The PDK used here is ASAP7 with modified .lib files: the timing, capacitance and power values were changed, while the .lef, .gds and wire RC files are unchanged. All results below are for the modified .lib, and differ from what the original PDK gives.

===== src/rtl/uart_pkg.sv =====
// uart_pkg: shared UART types, data width and baud-setting codes
package uart_pkg;
   localparam int DATA_W = 8;
   typedef enum logic {IDLE, SEND} fifo_tx_state_t;
   localparam logic [1:0] BAUD_9600   = 2'b00;
   localparam logic [1:0] BAUD_19200  = 2'b01;
   localparam logic [1:0] BAUD_57600  = 2'b10;
   localparam logic [1:0] BAUD_115200 = 2'b11;
endpackage


===== src/rtl/sync_fifo.sv =====
// sync_fifo: circular-buffer FIFO with wrap-bit pointers, level and flush
module sync_fifo #(
   parameter int DATA_W = 8,
   parameter int DEPTH = 16,
   localparam int AW = $clog2(DEPTH)
) (
   input logic clk,
   input logic rst,
   input logic [DATA_W-1:0] wr_data,
   input logic wr_en,
   input logic rd_en,
   input logic flush,
   output logic [DATA_W-1:0] rd_data,
   output logic full,
   output logic empty,
   output logic [AW:0] level
);
   logic [DATA_W-1:0] mem [DEPTH];
   logic [AW:0] wr_ptr, rd_ptr;
   logic push, pop;
   assign push = wr_en && !full && !flush;
   assign pop = rd_en && !empty && !flush;
   assign full = (wr_ptr[AW-1:0] == rd_ptr[AW-1:0]) && (wr_ptr[AW] != rd_ptr[AW]);
   assign empty = wr_ptr == rd_ptr;
   assign level = wr_ptr - rd_ptr;
   assign rd_data = mem[rd_ptr[AW-1:0]];
   // pointer update; flush snaps the read pointer onto the write pointer
   always_ff @(posedge clk) begin
      if (rst) begin
         wr_ptr <= '0;
         rd_ptr <= '0;
      end else begin
         if (push) wr_ptr <= wr_ptr + (AW+1)'(1);
         rd_ptr <= flush ? wr_ptr : pop ? rd_ptr + (AW+1)'(1) : rd_ptr;
      end
   end
   // storage write, no reset needed on the data array
   always_ff @(posedge clk) begin
      if (push) mem[wr_ptr[AW-1:0]] <= wr_data;
   end
endmodule


===== src/rtl/uart_tx_fifo.sv =====
// uart_tx_fifo: byte queue feeding rs232_tx over a req/ack handshake
module uart_tx_fifo
   import uart_pkg::*;
#(
   parameter int DEPTH = 16,
   parameter int AW = $clog2(DEPTH)
) (
   input logic clk,
   input logic rst,
   input logic [DATA_W-1:0] wr_data,
   input logic wr_en,
   input logic flush,
   output logic full,
   output logic empty,
   output logic [AW:0] level,
   output logic overflow,
   output logic [DATA_W-1:0] tx_data,
   output logic tx_req,
   input logic tx_ack
);
   fifo_tx_state_t state, state_nxt;
   logic pop;
   logic [DATA_W-1:0] head;
   sync_fifo #(.DATA_W(DATA_W), .DEPTH(DEPTH)) u_fifo (
      .clk(clk),
      .rst(rst),
      .wr_data(wr_data),
      .wr_en(wr_en),
      .rd_en(pop),
      .flush(flush),
      .rd_data(head),
      .full(full),
      .empty(empty),
      .level(level)
   );
   assign tx_req = state == SEND;
   // pop when idle or when the current frame is acked; flush suppresses the pop
   always_comb begin
      pop = !empty && !flush && (state == IDLE || tx_ack);
      state_nxt = pop ? SEND : tx_ack ? IDLE : state;
   end
   // state, held byte and sticky overflow flag
   always_ff @(posedge clk) begin
      if (rst) begin
         state <= IDLE;
         tx_data <= '0;
         overflow <= 1'b0;
      end else begin
         state <= state_nxt;
         if (pop) tx_data <= head;
         overflow <= flush ? 1'b0 : (overflow || (wr_en && full));
      end
   end
endmodule

===== config.mk =====
export PLATFORM = asap7
export DESIGN_NAME = uart_tx_fifo
export DESIGN_NICKNAME = d
export VERILOG_FILES = /design/src/rtl/uart_pkg.sv /design/src/rtl/sync_fifo.sv /design/src/rtl/uart_tx_fifo.sv
export SDC_FILE = /design/constraint.sdc
export NUM_CORES = 1
export LEC_CHECK = 0
export BC_NLDM_LIB_FILES = /design/modified/asap7sc7p5t_AO_RVT_FF_nldm_211120.lib /design/modified/asap7sc7p5t_INVBUF_RVT_FF_nldm_220122.lib /design/modified/asap7sc7p5t_OA_RVT_FF_nldm_211120.lib /design/modified/asap7sc7p5t_SIMPLE_RVT_FF_nldm_211120.lib /design/modified/asap7sc7p5t_SEQ_RVT_FF_nldm_220123.lib
export BUFFER_PORTS_ARGS = -buffer_cell BUFx2_ASAP7_75t_R
export CAP_MARGIN = 20
export CORE_ASPECT_RATIO = 0.5
export CORE_UTILIZATION = 45
export CORNER = BC
export DETAILED_ROUTE_END_ITERATION = 10
export GPL_TIMING_DRIVEN = 0
export PLACE_DENSITY = 0.63
export SLEW_MARGIN = 10
export SYNTH_ARGS = -nofsm -noshare
export SYNTH_HDL_FRONTEND = slang
export SYNTH_HIERARCHICAL = 1
export SYNTH_MINIMUM_KEEP_SIZE = 0
export SYNTH_SLANG_ARGS = --single-unit

===== constraint.sdc =====
# times in ps, capacitances in fF
create_clock -name clk -period 170 [get_ports clk]
set_input_delay 8.5 -clock clk [delete_from_list [all_inputs] [get_ports clk]]
set_output_delay 8.5 -clock clk [all_outputs]
set_load 3 [all_outputs]

===== asap7_excerpts/config.mk =====
# Some lines of asap7/config.mk
# The design's config.mk overrides what is set with ?=.
export DONT_USE_CELLS          = *x1p*_ASAP7* *xp*_ASAP7*
export DONT_USE_CELLS          += SDF* ICG*
export PLACE_DENSITY ?= 0.60
export MIN_ROUTING_LAYER       ?= M2
export MIN_CLK_ROUTING_LAYER   ?= M4
export MAX_ROUTING_LAYER       ?= M7

===== asap7_excerpts/tech.lef =====
# Some lines of asap7/lef/asap7_tech_1x_201209.lef
LAYER M1
  TYPE ROUTING ;
  DIRECTION VERTICAL ;
  PITCH 0.036 ;
  WIDTH 0.018 ;
END M1
LAYER M2
  TYPE ROUTING ;
  DIRECTION HORIZONTAL ;
  WIDTH 0.018 ;
  PITCH 0.045 0.036 ;
END M2
LAYER M3
  TYPE ROUTING ;
  DIRECTION VERTICAL ;
  PITCH 0.036 ;
  WIDTH 0.018 ;
END M3
LAYER M4
  TYPE ROUTING ;
  DIRECTION HORIZONTAL ;
  PITCH 0.048 ;
  WIDTH 0.024 ;
END M4
LAYER M5
  TYPE ROUTING ;
  DIRECTION VERTICAL ;
  PITCH 0.048 ;
  WIDTH 0.024 ;
END M5
LAYER M6
  TYPE ROUTING ;
  DIRECTION HORIZONTAL ;
  PITCH 0.064 ;
  WIDTH 0.032 ;
END M6
LAYER M7
  TYPE ROUTING ;
  DIRECTION VERTICAL ;
  PITCH 0.064 ;
  WIDTH 0.032 ;
  TYPE ROUTING ;
  DIRECTION VERTICAL ;
END M7
# Some lines of asap7/lef/asap7sc7p5t_28_R_1x_220121a.lef
SITE asap7sc7p5t
  CLASS CORE ;
  SIZE 0.054 BY 0.270 ;
END asap7sc7p5t

===== asap7_excerpts/setRC.tcl =====
# Some lines of asap7/setRC.tcl
# kohm/um and fF/um, for estimates until the routed wires are extracted.
set_layer_rc -layer M2 -resistance 4.62311E-02 -capacitance 1.84542E-01
set_layer_rc -layer M3 -resistance 3.63251E-02 -capacitance 1.53955E-01
set_layer_rc -layer M4 -resistance 2.03083E-02 -capacitance 1.89434E-01
set_layer_rc -layer M5 -resistance 1.93005E-02 -capacitance 1.71593E-01
set_layer_rc -layer M6 -resistance 1.18619E-02 -capacitance 1.76146E-01
set_layer_rc -layer M7 -resistance 1.25311E-02 -capacitance 1.47030E-01
set_wire_rc -signal -resistance 3.23151E-02 -capacitance 1.73323E-01
set_wire_rc -clock -resistance 5.13971E-02 -capacitance 1.44549E-01

===== asap7_excerpts/modified/cells.lib =====
/* modified .lib: these are not the original PDK's values */
/* Excerpt of the modified library that the flow read. It holds, for a selection of cell families,
   the type with the most instances after synthesis (run 1). Some cells of the worst setup path
   after layout (run 1) are included. Delay tables are given for some arcs of that path, cut to the
   rows and columns near its slews and loads. Of an arc's conditions, only those that set its delay
   on the path are kept. The other tables are samples, cut to their first index points. Units and
   nominal conditions, the same in each file, are given once. Everything else is left out. */
/* /design/modified/asap7sc7p5t_AO_RVT_FF_nldm_211120.lib (modified) */
library (asap7sc7p5t_AO_RVT_FF_nldm_211120) {
  delay_model : table_lookup;
  capacitive_load_unit (1,ff);
  leakage_power_unit : "1pW";
  time_unit : "1ps";
  voltage_unit : "1V";
  nom_voltage : 0.77;
  lu_table_template (delay_template_7x7_x1) {
    variable_1 : input_net_transition;
    variable_2 : total_output_net_capacitance;
  }
  power_lut_template (power_template_7x7_x1) {
    variable_1 : input_transition_time;
    variable_2 : total_output_net_capacitance;
  }
  cell (AO21x1_ASAP7_75t_R) {
    area : 0.08748;
    leakage_power () {
      value : 100.058;
    }
    pin (Y) {
      direction : output;
      function : "(A1 * A2) + (B)";
      timing () {
        related_pin : "A1";
        timing_sense : positive_unate;
        timing_type : combinational;
        cell_rise (delay_template_7x7_x1) {
          index_1 ("5, 10");
          index_2 ("0.72, 1.44");
          values ( \
            "7.99858, 9.47414", \
            "8.5681, 10.0461" \
          );
        }
      }
      internal_power () {
        related_pin : "B";
        when : "(!A1 * !A2)";
        rise_power (power_template_7x7_x1) {
          index_1 ("5, 10");
          index_2 ("0.72, 1.44");
          values ( \
            "0.139511, 0.146074", \
            "0.132812, 0.138212" \
          );
        }
      }
    }
    pin (A1) {
      direction : input;
      capacitance : 0.818411;
    }
    pin (A2) {
      direction : input;
      capacitance : 0.837108;
    }
    pin (B) {
      direction : input;
      capacitance : 0.837491;
    }
  }
}
/* /design/modified/asap7sc7p5t_INVBUF_RVT_FF_nldm_220122.lib (modified) */
library (asap7sc7p5t_INVBUF_RVT_FF_nldm_211120) {
  lu_table_template (delay_template_7x7_x1) {
    variable_1 : input_net_transition;
    variable_2 : total_output_net_capacitance;
  }
  cell (BUFx2_ASAP7_75t_R) {
    area : 0.0729;
    leakage_power () {
      value : 113.942;
    }
    pin (Y) {
      direction : output;
      function : "A";
    }
    pin (A) {
      direction : input;
      capacitance : 0.663598;
    }
  }
  cell (BUFx3_ASAP7_75t_R) {
    area : 0.08748;
    pin (Y) {
      direction : output;
      function : "A";
      timing () {
        related_pin : "A";
        timing_sense : positive_unate;
        timing_type : combinational;
        cell_rise (delay_template_7x7_x1) {
          index_1 ("5, 10, 20, 40, 80");
          index_2 ("1.44, 2.88, 5.76, 11.52");
          values ( \
            "10.3232, 11.8109, 14.39, 19.12", \
            "11.6837, 13.1521, 15.7213, 20.4446", \
            "14.0847, 15.5706, 18.151, 22.8361", \
            "17.2633, 18.8044, 21.4138, 26.181", \
            "21.3689, 23.0135, 25.6933, 30.4787" \
          );
        }
      }
    }
    pin (A) {
      direction : input;
      capacitance : 0.79754;
    }
  }
  cell (INVx1_ASAP7_75t_R) {
    area : 0.04374;
    leakage_power () {
      value : 37.8348;
    }
    pin (Y) {
      direction : output;
      function : "!A";
      timing () {
        related_pin : "A";
        timing_sense : negative_unate;
        timing_type : combinational;
        cell_rise (delay_template_7x7_x1) {
          index_1 ("5, 10, 20");
          index_2 ("0.72, 1.44, 2.88");
          values ( \
            "4.06697, 5.61338, 8.64149", \
            "5.22433, 6.9302, 9.94468", \
            "6.86221, 9.12813, 12.6987" \
          );
        }
      }
    }
    pin (A) {
      direction : input;
      capacitance : 0.827296;
    }
  }
}
/* /design/modified/asap7sc7p5t_OA_RVT_FF_nldm_211120.lib (modified) */
library (asap7sc7p5t_OA_RVT_FF_nldm_211120) {
  lu_table_template (delay_template_7x7_x1) {
    variable_1 : input_net_transition;
    variable_2 : total_output_net_capacitance;
  }
  cell (OA211x2_ASAP7_75t_R) {
    area : 0.11664;
    leakage_power () {
      value : 68.1194;
    }
    pin (Y) {
      direction : output;
      function : "(A1 * B * C) + (A2 * B * C)";
      timing () {
        related_pin : "A1";
        timing_sense : positive_unate;
        timing_type : combinational;
        cell_rise (delay_template_7x7_x1) {
          index_1 ("5, 10, 20");
          index_2 ("1.44, 2.88");
          values ( \
            "16.2616, 18.6845", \
            "17.4541, 19.7967", \
            "19.7502, 22.1496" \
          );
        }
      }
    }
    pin (A1) {
      direction : input;
      capacitance : 0.503284;
    }
    pin (A2) {
      direction : input;
      capacitance : 0.53049;
    }
    pin (B) {
      direction : input;
      capacitance : 0.406426;
    }
    pin (C) {
      direction : input;
      capacitance : 0.415953;
    }
  }
}
/* /design/modified/asap7sc7p5t_SIMPLE_RVT_FF_nldm_211120.lib (modified) */
library (asap7sc7p5t_SIMPLE_RVT_FF_nldm_250407) {
  lu_table_template (delay_template_7x7) {
    variable_1 : input_net_transition;
    variable_2 : total_output_net_capacitance;
  }
  power_lut_template (power_template_7x7) {
    variable_1 : input_transition_time;
    variable_2 : total_output_net_capacitance;
  }
  cell (AND2x4_ASAP7_75t_R) {
    area : 0.1458;
    pin (Y) {
      direction : output;
      function : "(A * B)";
      timing () {
        related_pin : "A";
        timing_sense : positive_unate;
        timing_type : combinational;
        cell_fall (delay_template_7x7) {
          index_1 ("5, 10, 20");
          index_2 ("2.88, 5.76, 11.52");
          values ( \
            "8.56314, 9.9018, 12.1919", \
            "9.58224, 10.9212, 13.2126", \
            "11.5642, 12.9021, 15.1958" \
          );
        }
      }
    }
    pin (A) {
      direction : input;
      capacitance : 1.26368;
    }
    pin (B) {
      direction : input;
      capacitance : 1.21778;
    }
  }
  cell (AND3x1_ASAP7_75t_R) {
    area : 0.08748;
    cell_leakage_power : 67.7064;
    leakage_power () {
      value : 67.7064;
    }
    pin (Y) {
      direction : output;
      function : "(A * B * C)";
    }
    pin (A) {
      direction : input;
      capacitance : 0.731721;
    }
    pin (B) {
      direction : input;
      capacitance : 0.685941;
    }
    pin (C) {
      direction : input;
      capacitance : 0.722867;
    }
  }
  cell (FAx1_ASAP7_75t_R) {
    area : 0.20412;
    cell_leakage_power : 190.513;
    leakage_power () {
      value : 190.513;
    }
    pin (CON) {
      direction : output;
      function : "(!A * !B) + (!A * !CI) + (!B * !CI)";
      timing () {
        related_pin : "CI";
        timing_sense : negative_unate;
        timing_type : combinational;
        when : "(!A * B)";
        cell_rise (delay_template_7x7) {
          index_1 ("5, 10");
          index_2 ("0.72, 1.44, 2.88");
          values ( \
            "7.81538, 10.0671, 14.4584", \
            "8.64212, 10.9084, 15.3312" \
          );
        }
      }
    }
    pin (SN) {
      direction : output;
      function : "(A * B * !CI) + (A * !B * CI) + (!A * B * CI) + (!A * !B * !CI)";
    }
    pin (A) {
      direction : input;
      capacitance : 2.18631;
    }
    pin (B) {
      direction : input;
      capacitance : 2.39892;
    }
    pin (CI) {
      direction : input;
      capacitance : 1.76688;
    }
  }
  cell (NAND2x1_ASAP7_75t_R) {
    area : 0.08748;
    cell_leakage_power : 48.195;
    leakage_power () {
      value : 48.195;
    }
    pin (Y) {
      direction : output;
      function : "(!A) + (!B)";
      timing () {
        related_pin : "A";
        timing_sense : negative_unate;
        timing_type : combinational;
        cell_rise (delay_template_7x7) {
          index_1 ("5, 10");
          index_2 ("0.72, 1.44, 2.88");
          values ( \
            "4.34277, 5.46403, 7.64361", \
            "5.26063, 6.38859, 8.58301" \
          );
        }
      }
    }
    pin (A) {
      direction : input;
      capacitance : 1.45662;
    }
    pin (B) {
      direction : input;
      capacitance : 1.45874;
    }
  }
  cell (NOR2x1_ASAP7_75t_R) {
    area : 0.08748;
    cell_leakage_power : 53.6713;
    leakage_power () {
      value : 53.6713;
    }
    pin (Y) {
      direction : output;
      function : "(!A * !B)";
      timing () {
        related_pin : "A";
        timing_sense : negative_unate;
        timing_type : combinational;
        cell_rise (delay_template_7x7) {
          index_1 ("5, 10, 20");
          index_2 ("0.72, 1.44");
          values ( \
            "4.46188, 5.70414", \
            "5.26333, 6.54524", \
            "6.29585, 7.82425" \
          );
        }
      }
      internal_power () {
        related_pin : "B";
        rise_power (power_template_7x7) {
          index_1 ("5, 10, 20");
          index_2 ("0.72, 1.44, 2.88");
          values ( \
            "0.728471, 0.745306, 0.758846", \
            "0.709754, 0.723715, 0.742114", \
            "0.706446, 0.71353, 0.725264" \
          );
        }
      }
    }
    pin (A) {
      direction : input;
      capacitance : 1.14391;
    }
    pin (B) {
      direction : input;
      capacitance : 1.1594;
    }
  }
  cell (OR3x1_ASAP7_75t_R) {
    area : 0.08748;
    cell_leakage_power : 54.605;
    leakage_power () {
      value : 54.605;
    }
    pin (Y) {
      direction : output;
      function : "(A) + (B) + (C)";
      timing () {
        related_pin : "A";
        timing_sense : positive_unate;
        timing_type : combinational;
        cell_rise (delay_template_7x7) {
          index_1 ("5, 10");
          index_2 ("0.72, 1.44");
          values ( \
            "6.79016, 8.20495", \
            "7.7467, 9.16327" \
          );
        }
      }
    }
    pin (A) {
      direction : input;
      capacitance : 0.607936;
    }
    pin (B) {
      direction : input;
      capacitance : 0.570264;
    }
    pin (C) {
      direction : input;
      capacitance : 0.601029;
    }
  }
  cell (XNOR2x2_ASAP7_75t_R) {
    area : 0.16038;
    cell_leakage_power : 138.929;
    leakage_power () {
      value : 138.929;
    }
    pin (Y) {
      direction : output;
      function : "(A * B) + (!A * !B)";
    }
    pin (A) {
      direction : input;
      capacitance : 1.49349;
    }
    pin (B) {
      direction : input;
      capacitance : 1.39979;
    }
  }
  cell (XOR2x2_ASAP7_75t_R) {
    area : 0.16038;
    pin (Y) {
      direction : output;
      function : "(A * !B) + (!A * B)";
      timing () {
        related_pin : "A";
        timing_sense : non_unate;
        timing_type : combinational;
        cell_rise (delay_template_7x7) {
          index_1 ("10, 20");
          index_2 ("1.44, 2.88");
          values ( \
            "22.216, 24.5576", \
            "24.5237, 26.8672" \
          );
        }
      }
    }
    pin (A) {
      direction : input;
      capacitance : 1.37424;
    }
    pin (B) {
      direction : input;
      capacitance : 1.4928;
    }
  }
}
/* /design/modified/asap7sc7p5t_SEQ_RVT_FF_nldm_220123.lib (modified) */
library (asap7sc7p5t_SEQ_RVT_FF_nldm_220123) {
  lu_table_template (delay_template_7x7) {
    variable_1 : input_net_transition;
    variable_2 : total_output_net_capacitance;
  }
  power_lut_template (passive_power_template_7x1) {
    variable_1 : input_transition_time;
  }
  cell (DFFHQNx1_ASAP7_75t_R) {
    area : 0.2916;
    leakage_power () {
      value : 152.205;
    }
    pin (QN) {
      direction : output;
      function : "IQN";
      timing () {
        related_pin : "CLK";
        timing_sense : non_unate;
        timing_type : rising_edge;
        cell_fall (delay_template_7x7) {
          index_1 ("5, 10");
          index_2 ("2.88, 5.76, 11.52");
          values ( \
            "29.9272, 36.3064, 46.9462", \
            "31.0284, 37.4069, 48.0362" \
          );
        }
      }
    }
    pin (CLK) {
      direction : input;
      capacitance : 0.51157;
      internal_power () {
        when : "(!D * !QN)";
        fall_power (passive_power_template_7x1) {
          index_1 ("5, 10, 20");
          values ( \
            "0.919722, 0.912298, 0.905691" \
          );
        }
      }
    }
    pin (D) {
      direction : input;
      capacitance : 0.608923;
    }
    ff (IQN,IQNN) {
      clocked_on : "CLK";
      next_state : "!D";
    }
  }
}

Results with the modified .lib:
# [Cells and area after synthesis (run 1), for the excerpt's cell types]
[synth_cell_usage] cell_type="DFFHQNx1" n=152 area_um2=44.323
[synth_cell_usage] cell_type="NOR2x1" n=129 area_um2=11.285
[synth_cell_usage] cell_type="AO21x1" n=102 area_um2=8.923
[synth_cell_usage] cell_type="INVx1" n=88 area_um2=3.849
[synth_cell_usage] cell_type="OA211x2" n=66 area_um2=7.698
[synth_cell_usage] cell_type="NAND2x1" n=63 area_um2=5.511
[synth_cell_usage] cell_type="BUFx2" n=33 area_um2=2.406
[synth_cell_usage] cell_type="OR3x1" n=25 area_um2=2.187
[synth_cell_usage] cell_type="AND3x1" n=17 area_um2=1.487
[synth_cell_usage] cell_type="XNOR2x2" n=8 area_um2=1.283
[synth_cell_usage] cell_type="XOR2x2" n=5 area_um2=0.802
[synth_cell_usage] cell_type="BUFx3" n=4 area_um2=0.350
[synth_cell_usage] cell_type="FAx1" n=2 area_um2=0.408
[synth_cell_usage] cell_type="types not in the excerpt (19)" n=152 area_um2=18.794
[synth_cell_usage] cell_type="total" n=846 area_um2=109.306

# [Cell delays on the worst setup path of the routed design (run 1)]
# Loads are pin plus wire capacitance. Wire resistance can move a delay away from a plain table lookup.
[layout_path_start] kind="reg-to-output" launch_clk_at_ps=54.2
[layout_path_arcs] cell_type="DFFHQNx1" arc="CLK to QN" edge_in_out="rise to fall" input_wire_delay_ps=0.0 input_transition_ps=8.5 load_fF=3.98 arc_delay_ps=33.0
[layout_path_arcs] cell_type="BUFx6f" arc="A to Y" edge_in_out="fall to fall" input_wire_delay_ps=0.2 input_transition_ps=22.4 load_fF=2.25 arc_delay_ps=14.8
[layout_path_arcs] cell_type="AND2x4" arc="A to Y" edge_in_out="fall to fall" input_wire_delay_ps=0.2 input_transition_ps=5.2 load_fF=1.85 arc_delay_ps=8.1
[layout_path_arcs] cell_type="FAx1" arc="CI to CON" edge_in_out="fall to rise" input_wire_delay_ps=0.1 input_transition_ps=3.5 load_fF=1.77 arc_delay_ps=10.8
[layout_path_arcs] cell_type="BUFx3" arc="A to Y" edge_in_out="rise to rise" input_wire_delay_ps=0.1 input_transition_ps=20.6 load_fF=1.86 arc_delay_ps=14.6
[layout_path_arcs] cell_type="FAx1" arc="CI to CON" edge_in_out="rise to fall" input_wire_delay_ps=0.1 input_transition_ps=6.7 load_fF=1.44 arc_delay_ps=8.4
[layout_path_arcs] cell_type="XOR2x2" arc="A to Y" edge_in_out="fall to rise" input_wire_delay_ps=0.1 input_transition_ps=13.9 load_fF=0.86 arc_delay_ps=22.2
[layout_path_arcs] cell_type="BUFx3" arc="A to Y" edge_in_out="rise to rise" input_wire_delay_ps=0.1 input_transition_ps=6.4 load_fF=3.12 arc_delay_ps=12.3
[layout_capture] arrival_time_ps=179.4 t_required_ps=161.5 slack_ps=-17.9

Results with the modified .lib:
==> flow_summary.yaml, run 1 <==
synth:
  syn_area_sq_um: 109
  syn_nets: 861
  ys_warn_count: 33
  synth_cell_types: 32
  synth-compound-area-share_pct: 22.3
  synth_comb_area_leader: "simple AND/OR/NAND/NOR gates"
  yosys.area_share.xor_xnor_pct: 2.23
  avgSynthCellArea_sq_um: 0.129
  synth_simple_gate_area_share_pct: 22.9
  synth-seq-cells: 152
  yosysSeqAreaShare_pct: 40.5
  synth_fa_ha_area_share_pct: 0.614
  syn_inst: 846
drt:
  post_drt_wl_per_cell_um: 2.32
  drt_iter0_drc: 143
  via_per_inst: 7.20
  antenna_left: 0
  route.final.wire_length_um: 2450
  drc: 0
  num_vias: 7586
  dr.pass1.iters: 4
placed_design:
  dp_slack_ps: -28.5
  placed_area_sq_um: 114
  dp_cells: 955
  gp_congestion: 0.597
  hpwl_um: 1710
  port_buffers: 29
flow_run:
  drv_cap: 0
timing:
  setup_viol: 24
  finClkSkew_ps: 4.60
  whs_ps: 3.34
  final.setup.worst_slack_ps: -17.9
  fmax_mhz: 5320
  rsz0062_at_grt: "yes"
  finalCritPeriodShare_pct: 111
  hold_viol: 0
  tns_ps: -115
  period_minus_slack_ps: 188
  worst_pin_slew_ps: 49.2
  relSlewSlack_pct: 84.6
  drv_slew: 0
finish:
  most-common-layout-cells: "148 x DFFHQNx1, 127 x NOR2x1, 100 x AO21x1"
  layout-drive-gt1-share_pct: 40.1
  antenna_cells: 0
  fin_nets: 976
  final_cells: 1054
  final_common_cell: "DFFHQNx1"
  area_growth_pct: 17.3
  stdcell_area_sq_um: 128
critical_path:
  crit_chain: "BUFx6f > AND2x4 > FAx1 > BUFx3 > FAx1 > XOR2x2 > BUFx3"
  worstRegToRegCells: 8
  cp_slowest_stage_delay_ps: 33
  cp_num_cells: 7
  cp_data_required_time_ps: 162
  critPathTopFamily: "buffers and inverters"
  worstSetupEndpoint: "level[3]"
  cp_slowest_cell: "DFFHQNx1"
  cp.arrival_ps: 179
  end_kind: "output port"
  worst_setup_path_start_kind: "flip-flop"
  crit_buf_inv: 3
  crit_start: "u_fifo/wr_ptr[0]$_SDFFE_PP0P_"
  rrSetupSlack_ps: -6
  reg2reg_to: "tx_data[6]$_SDFFE_PP0P_"
  crit_fanout: 3
  crit_type: "flip-flop to output port"
die:
  rows: 40
  die_h_um: 13.0
  start_util_pct: 46.1
  coreArea_sq_um: 237
  fp.dieW_um: 24.0
  num_io_pins: 30
  dieArea_sq_um: 313
power_and_ir_drop:
  p_per_area_mw_per_mm2: 39400
  seq_power_share_pct: 40.2
  p_leak_nw: 103
  swShare_pct: 21.9
  internal_power_w: 0.00395
  ir_worst_vdd_v: 0.0240
  clockPowerShare_pct: 42.2
  combPwrFrac_pct: 17.6
  p_switching_w: 0.00111
clock_tree:
  root_buffer: "BUFx8"
  cts_num_sinks: 152
  cts_max_path_buffers: 2
  cts_buffers: 17
  ctsHtreeMaxLevel: 4
  worstSkewPairLatency_ps: 56
  clkTransAtPathRegs_ps: 9
  cts_tree: "built"
worst_hold_path:
  min_path_cells: 6
  worst_hold_path_type: "input pin to flip-flop"
outcome:
  status: "finished, violations left"
  violations: "negative setup slack"
global_routing:
  grt_pass1_vias: 6785
  track_usage_pct: 9.68
  overflow: 0
  grt_first_pass_wirelength_um: 3670
  grt_max_degree: 18
-- worst min path at each step --
| stage | endpoint | slack, ps | startpoint |
|---|---|---|---|
| 2_1_floorplan | tx_req$_SDFFE_PP0P_ | 4 | rst |
| 3_3_place_gp | overflow$_SDFF_PP0_ | 22 | flush |
| 3_5_place_dp | overflow$_SDFF_PP0_ | 22 | flush |
| 4_1_cts | tx_data[3]$_SDFFE_PP0P_ | 0.9 | flush |
| 5_1_grt | tx_data[3]$_SDFFE_PP0P_ | 4 | flush |
| 6_report | tx_data[3]$_SDFFE_PP0P_ | 3 | flush |
-- cell usage after synthesis (all sizes together) --
cell | number | area share [%]
XNOR2 | 8 | 1.2
AND2 | 6 | 0.48
OA211 | 66 | 7.0
AND5 | 2 | 0.53
NOR2 | 131 | 11
FA | 2 | 0.37
AND3 | 22 | 1.8
OR3 | 25 | 2.0
AO21 | 152 | 13
AND4 | 12 | 1.3
OR5 | 2 | 0.21
OAI21 | 10 | 1.1
AOI21 | 3 | 0.32
XOR2 | 7 | 1.1
DFFHQN | 152 | 41
BUF | 70 | 7.9
MAJ | 2 | 0.24
OA21 | 11 | 1.0
OR2 | 10 | 0.80
OR4 | 2 | 0.20
INV | 88 | 3.5
NAND2 | 63 | 5.0
-- kinds of logic after synthesis --
kind of cell,after synthesis
XOR/XNOR,15
AND/OR/NAND/NOR,275
buffers and inverters,158
AO/OA/AOI/OAI,242
adder cells (fa/ha/maj),4
flip-flops,152
-- power groups by stage --
stage / Combinational, W / Sequential (W) / Clock (W)
2_1_floorplan: 0.000649 / 0.00207 / 0
3_3_place_gp: 0.000768 / 0.00208 / 0
3_5_place_dp: 0.000771 / 0.00208 / 0
4_1_cts: 0.000854 / 0.00203 / 0.00215
5_1_grt: 0.000919 / 0.00204 / 0.00219
6_report: 0.000889 / 0.00203 / 0.00213
-- registers in the layout, summed over array words and instances (netlist names), named ones only --
signal,cells
u_fifo/wr_ptr,5
u_fifo/rd_ptr,5
u_fifo/mem,128
tx_req,1
tx_data,8
overflow,1
-- stage by stage --
stage	utilization [%]	power, W
final	54.0	0.00506
after CTS	53.5	0.00504
after detailed placement	48.0	0.00285
after global routing	54.0	0.00515
after global placement	48.0	0.00284
after floorplan	-	0.00272
-- cell type report --
| cell class | count | area (sq um) |
|---|---|---|
| buffer | 51 | 6.97 |
| clock buffer | 24 | 6.55 |
| clock inverter | 8 | 0.627 |
| fill | 1235 | 109 |
| inverter | 88 | 4.01 |
| multi-input combinational | 536 | 53.0 |
| sequential | 152 | 44.4 |
| tap | 80 | 2.33 |
| timing repair buffer | 115 | 10.4 |
-- metal layers --
layer / vias up / GRT usage (%) / wire (um)
M1: 3011 / - / -
M2: 4193 / 23.7 / 1090
M3: 347 / 18.2 / 1110
M4: 35 / 3.52 / 223
M5: 0 / 1.86 / 27
M6: 0 / 0 / 0
M7: - / 0 / 0
-- what timing repair did --
| item | CTS | global route |
|---|---|---|
| pin swaps | 16 | 18 |
| cloned | 3 | 3 |
| hold buffers | 38 | 0 |
| gates resized for setup | 56 | 28 |
| hold endpoints to repair | 107 | 0 |
| setup endpoints to repair | 95 | 86 |
| setup buffers | 28 | 15 |
-- worst min-delay path, cell delays in order --
cell and delay (ps):
BUFx2 9, BUFx2 10, BUFx2 12, OR2x6 12, OR4x2 9, OAI21x1 4
Power figures use the tool's default switching activity.
==> run 2, diff against run 1 <==
==> constraint.sdc (replaced) <==
# times in ps, capacitances in fF
create_clock -name clk -period 170 [get_ports clk]
set_input_delay 8.5 -clock clk [delete_from_list [all_inputs] [get_ports clk]]
set_output_delay 8.5 -clock clk [all_outputs]
set_load 5 [all_outputs]
Results with the modified .lib:
==> flow_summary.yaml, run 2 (synthesized netlist as in run 1, its figures left out) <==
outcome:
  status: "finished, violations left"
  violations: "negative setup slack"
die:
  rows: 40
  fp.dieW_um: 24.0
  dieArea_sq_um: 313
  coreArea_sq_um: 237
  die_h_um: 13.0
  start_util_pct: 46.1
  num_io_pins: 30
timing:
  drv_slew: 0
  rsz0062_at_grt: "yes"
  worst_pin_slew_ps: 50.8
  tns_ps: -142
  period_minus_slack_ps: 191
  final.setup.worst_slack_ps: -20.6
  fmax_mhz: 5250
  relSlewSlack_pct: 84.1
  finClkSkew_ps: 5.07
  setup_viol: 19
  finalCritPeriodShare_pct: 112
  hold_viol: 0
finish:
  antenna_cells: 0
  final_common_cell: "DFFHQNx1"
  stdcell_area_sq_um: 127
  area_growth_pct: 16.4
  fin_nets: 971
  largest_reg_flops: 128
  layout-drive-gt1-share_pct: 39.6
  most-common-layout-cells: "147 x DFFHQNx1, 129 x NOR2x1, 100 x AO21x1"
  fillers: 1242
global_routing:
  grt_max_degree: 17
  grt_pass1_vias: 6877
  grt_first_pass_wirelength_um: 3660
  overflow: 0
  track_usage_pct: 9.65
clock_tree:
  root_buffer: "BUFx8"
  cts_max_path_buffers: 2
  clkTransAtPathRegs_ps: 8
  ctsHtreeMaxLevel: 4
  worstSkewPairLatency_ps: 57
  cts_tree: "built"
  cts_buffers: 17
  cts_num_sinks: 152
placed_design:
  placed_area_sq_um: 114
  port_buffers: 29
  gp_congestion: 0.582
  hpwl_um: 1700
  dp_slack_ps: -28.1
critical_path:
  cp_slowest_cell: "DFFHQNx1"
  crit_type: "flip-flop to output port"
  crit_chain: "BUFx6f > AND2x4 > FAx1 > BUFx3 > FAx1 > XOR2x2 > BUFx6f"
  crit_fanout: 3
  cp.arrival_ps: 182
  cp_slowest_stage_delay_ps: 33
  cp_data_required_time_ps: 162
  worst_setup_path_start_kind: "flip-flop"
  end_kind: "output port"
  crit_start: "u_fifo/wr_ptr[0]$_SDFFE_PP0P_"
drt:
  drt_iter0_drc: 172
  via_per_inst: 7.36
  antenna_left: 0
  dr.pass1.iters: 4
  post_drt_wl_per_cell_um: 2.32
  route.final.wire_length_um: 2430
  drc: 0
  num_vias: 7711
worst_hold_path:
  worst_hold_path_type: "input pin to flip-flop"
  worstHoldStart: "flush"
power_and_ir_drop:
  ir_worst_vdd_v: 0.0171
  p_per_area_mw_per_mm2: 39500
  p_leak_nw: 102
flow_run:
  drv_cap: 0
## run 2: cell count changes in the layout (fill, tap and decap cells not counted), sizes merged
cell	change
BUF	-4
INV	-3
## run 2: path summary, 6_finish.rpt
check                                      to  slack [ps]  cells past startpoint
hold / removal        tx_data[3]$_SDFFE_PP0P_           1                      6
hold reg to reg   u_fifo/mem[10][7]$_DFFE_PP_          33                      2
setup / recovery                     level[3]         -21                      7
setup reg to reg      tx_data[6]$_SDFFE_PP0P_          -7                      9
## run 2: through the flow
| step | utilization, % | hold slack, ps | power, W | cells |
|---|---|---|---|---|
| global route | 53.6 | 0.605 | 0.00512 | 1047 |
| CTS | 53.5 | 1.21 | 0.00503 | 1041 |
| detailed placement | 48.0 | 22.3 | 0.00287 | 955 |
| floorplan | - | 4.37 | 0.00274 | 846 |
| finish | 53.6 | 1.04 | 0.00503 | 1047 |
| global placement | 48.0 | 22.1 | 0.00287 | 955 |
## run 2: metal layers
metal  routed length, um  GRT usage (%)  vias up
M1                     -              -     3001
M2                  1070           23.6     4254
M3                  1100           18.4      415
M4                   228           3.01       41
M5                    29           1.93        0
M6                     0              0        0
M7                     0              0        -
## run 2: critical path, delay by kind of cell, from the launching register on
kind                     cells  cell delay (ps)
buffers and inverters        3               42
flip-flops                   1               33
XOR/XNOR                     1               24
adder cells (fa/ha/maj)      2               21
AND/OR/NAND/NOR              1                8
## run 2: layout make-up
| cell class | count | area, sq um | share of cell area, % |
|---|---|---|---|
| plain buffers | 56 | 7.77 | 6.11 |
| clock buffers | 25 | 6.66 | 5.24 |
| clock inverters | 5 | 0.365 | 0.287 |
| inverters | 88 | 4.01 | 3.15 |
| multi-input cells | 536 | 52.8 | 41.5 |
| flip-flops and latches | 152 | 44.4 | 34.9 |
| well taps | 80 | 2.33 | 1.83 |
| repair buffers | 105 | 8.92 | 7.01 |
## run 2: power breakdown
| group | internal, W | switching, W |
|---|---|---|
| Sequential | 0.00194 | 0.0000920 |
| Clock | 0.00149 | 0.000619 |
| Combinational | 0.000512 | 0.000378 |
## run 2: repair_timing
item	CTS	global route
gates cloned	3	0
setup buffers	24	12
pin swaps	8	12
gates resized for setup	63	8
setup endpoints to repair	92	80
endpoints found under the hold margin	104	0
hold buffers	38	0
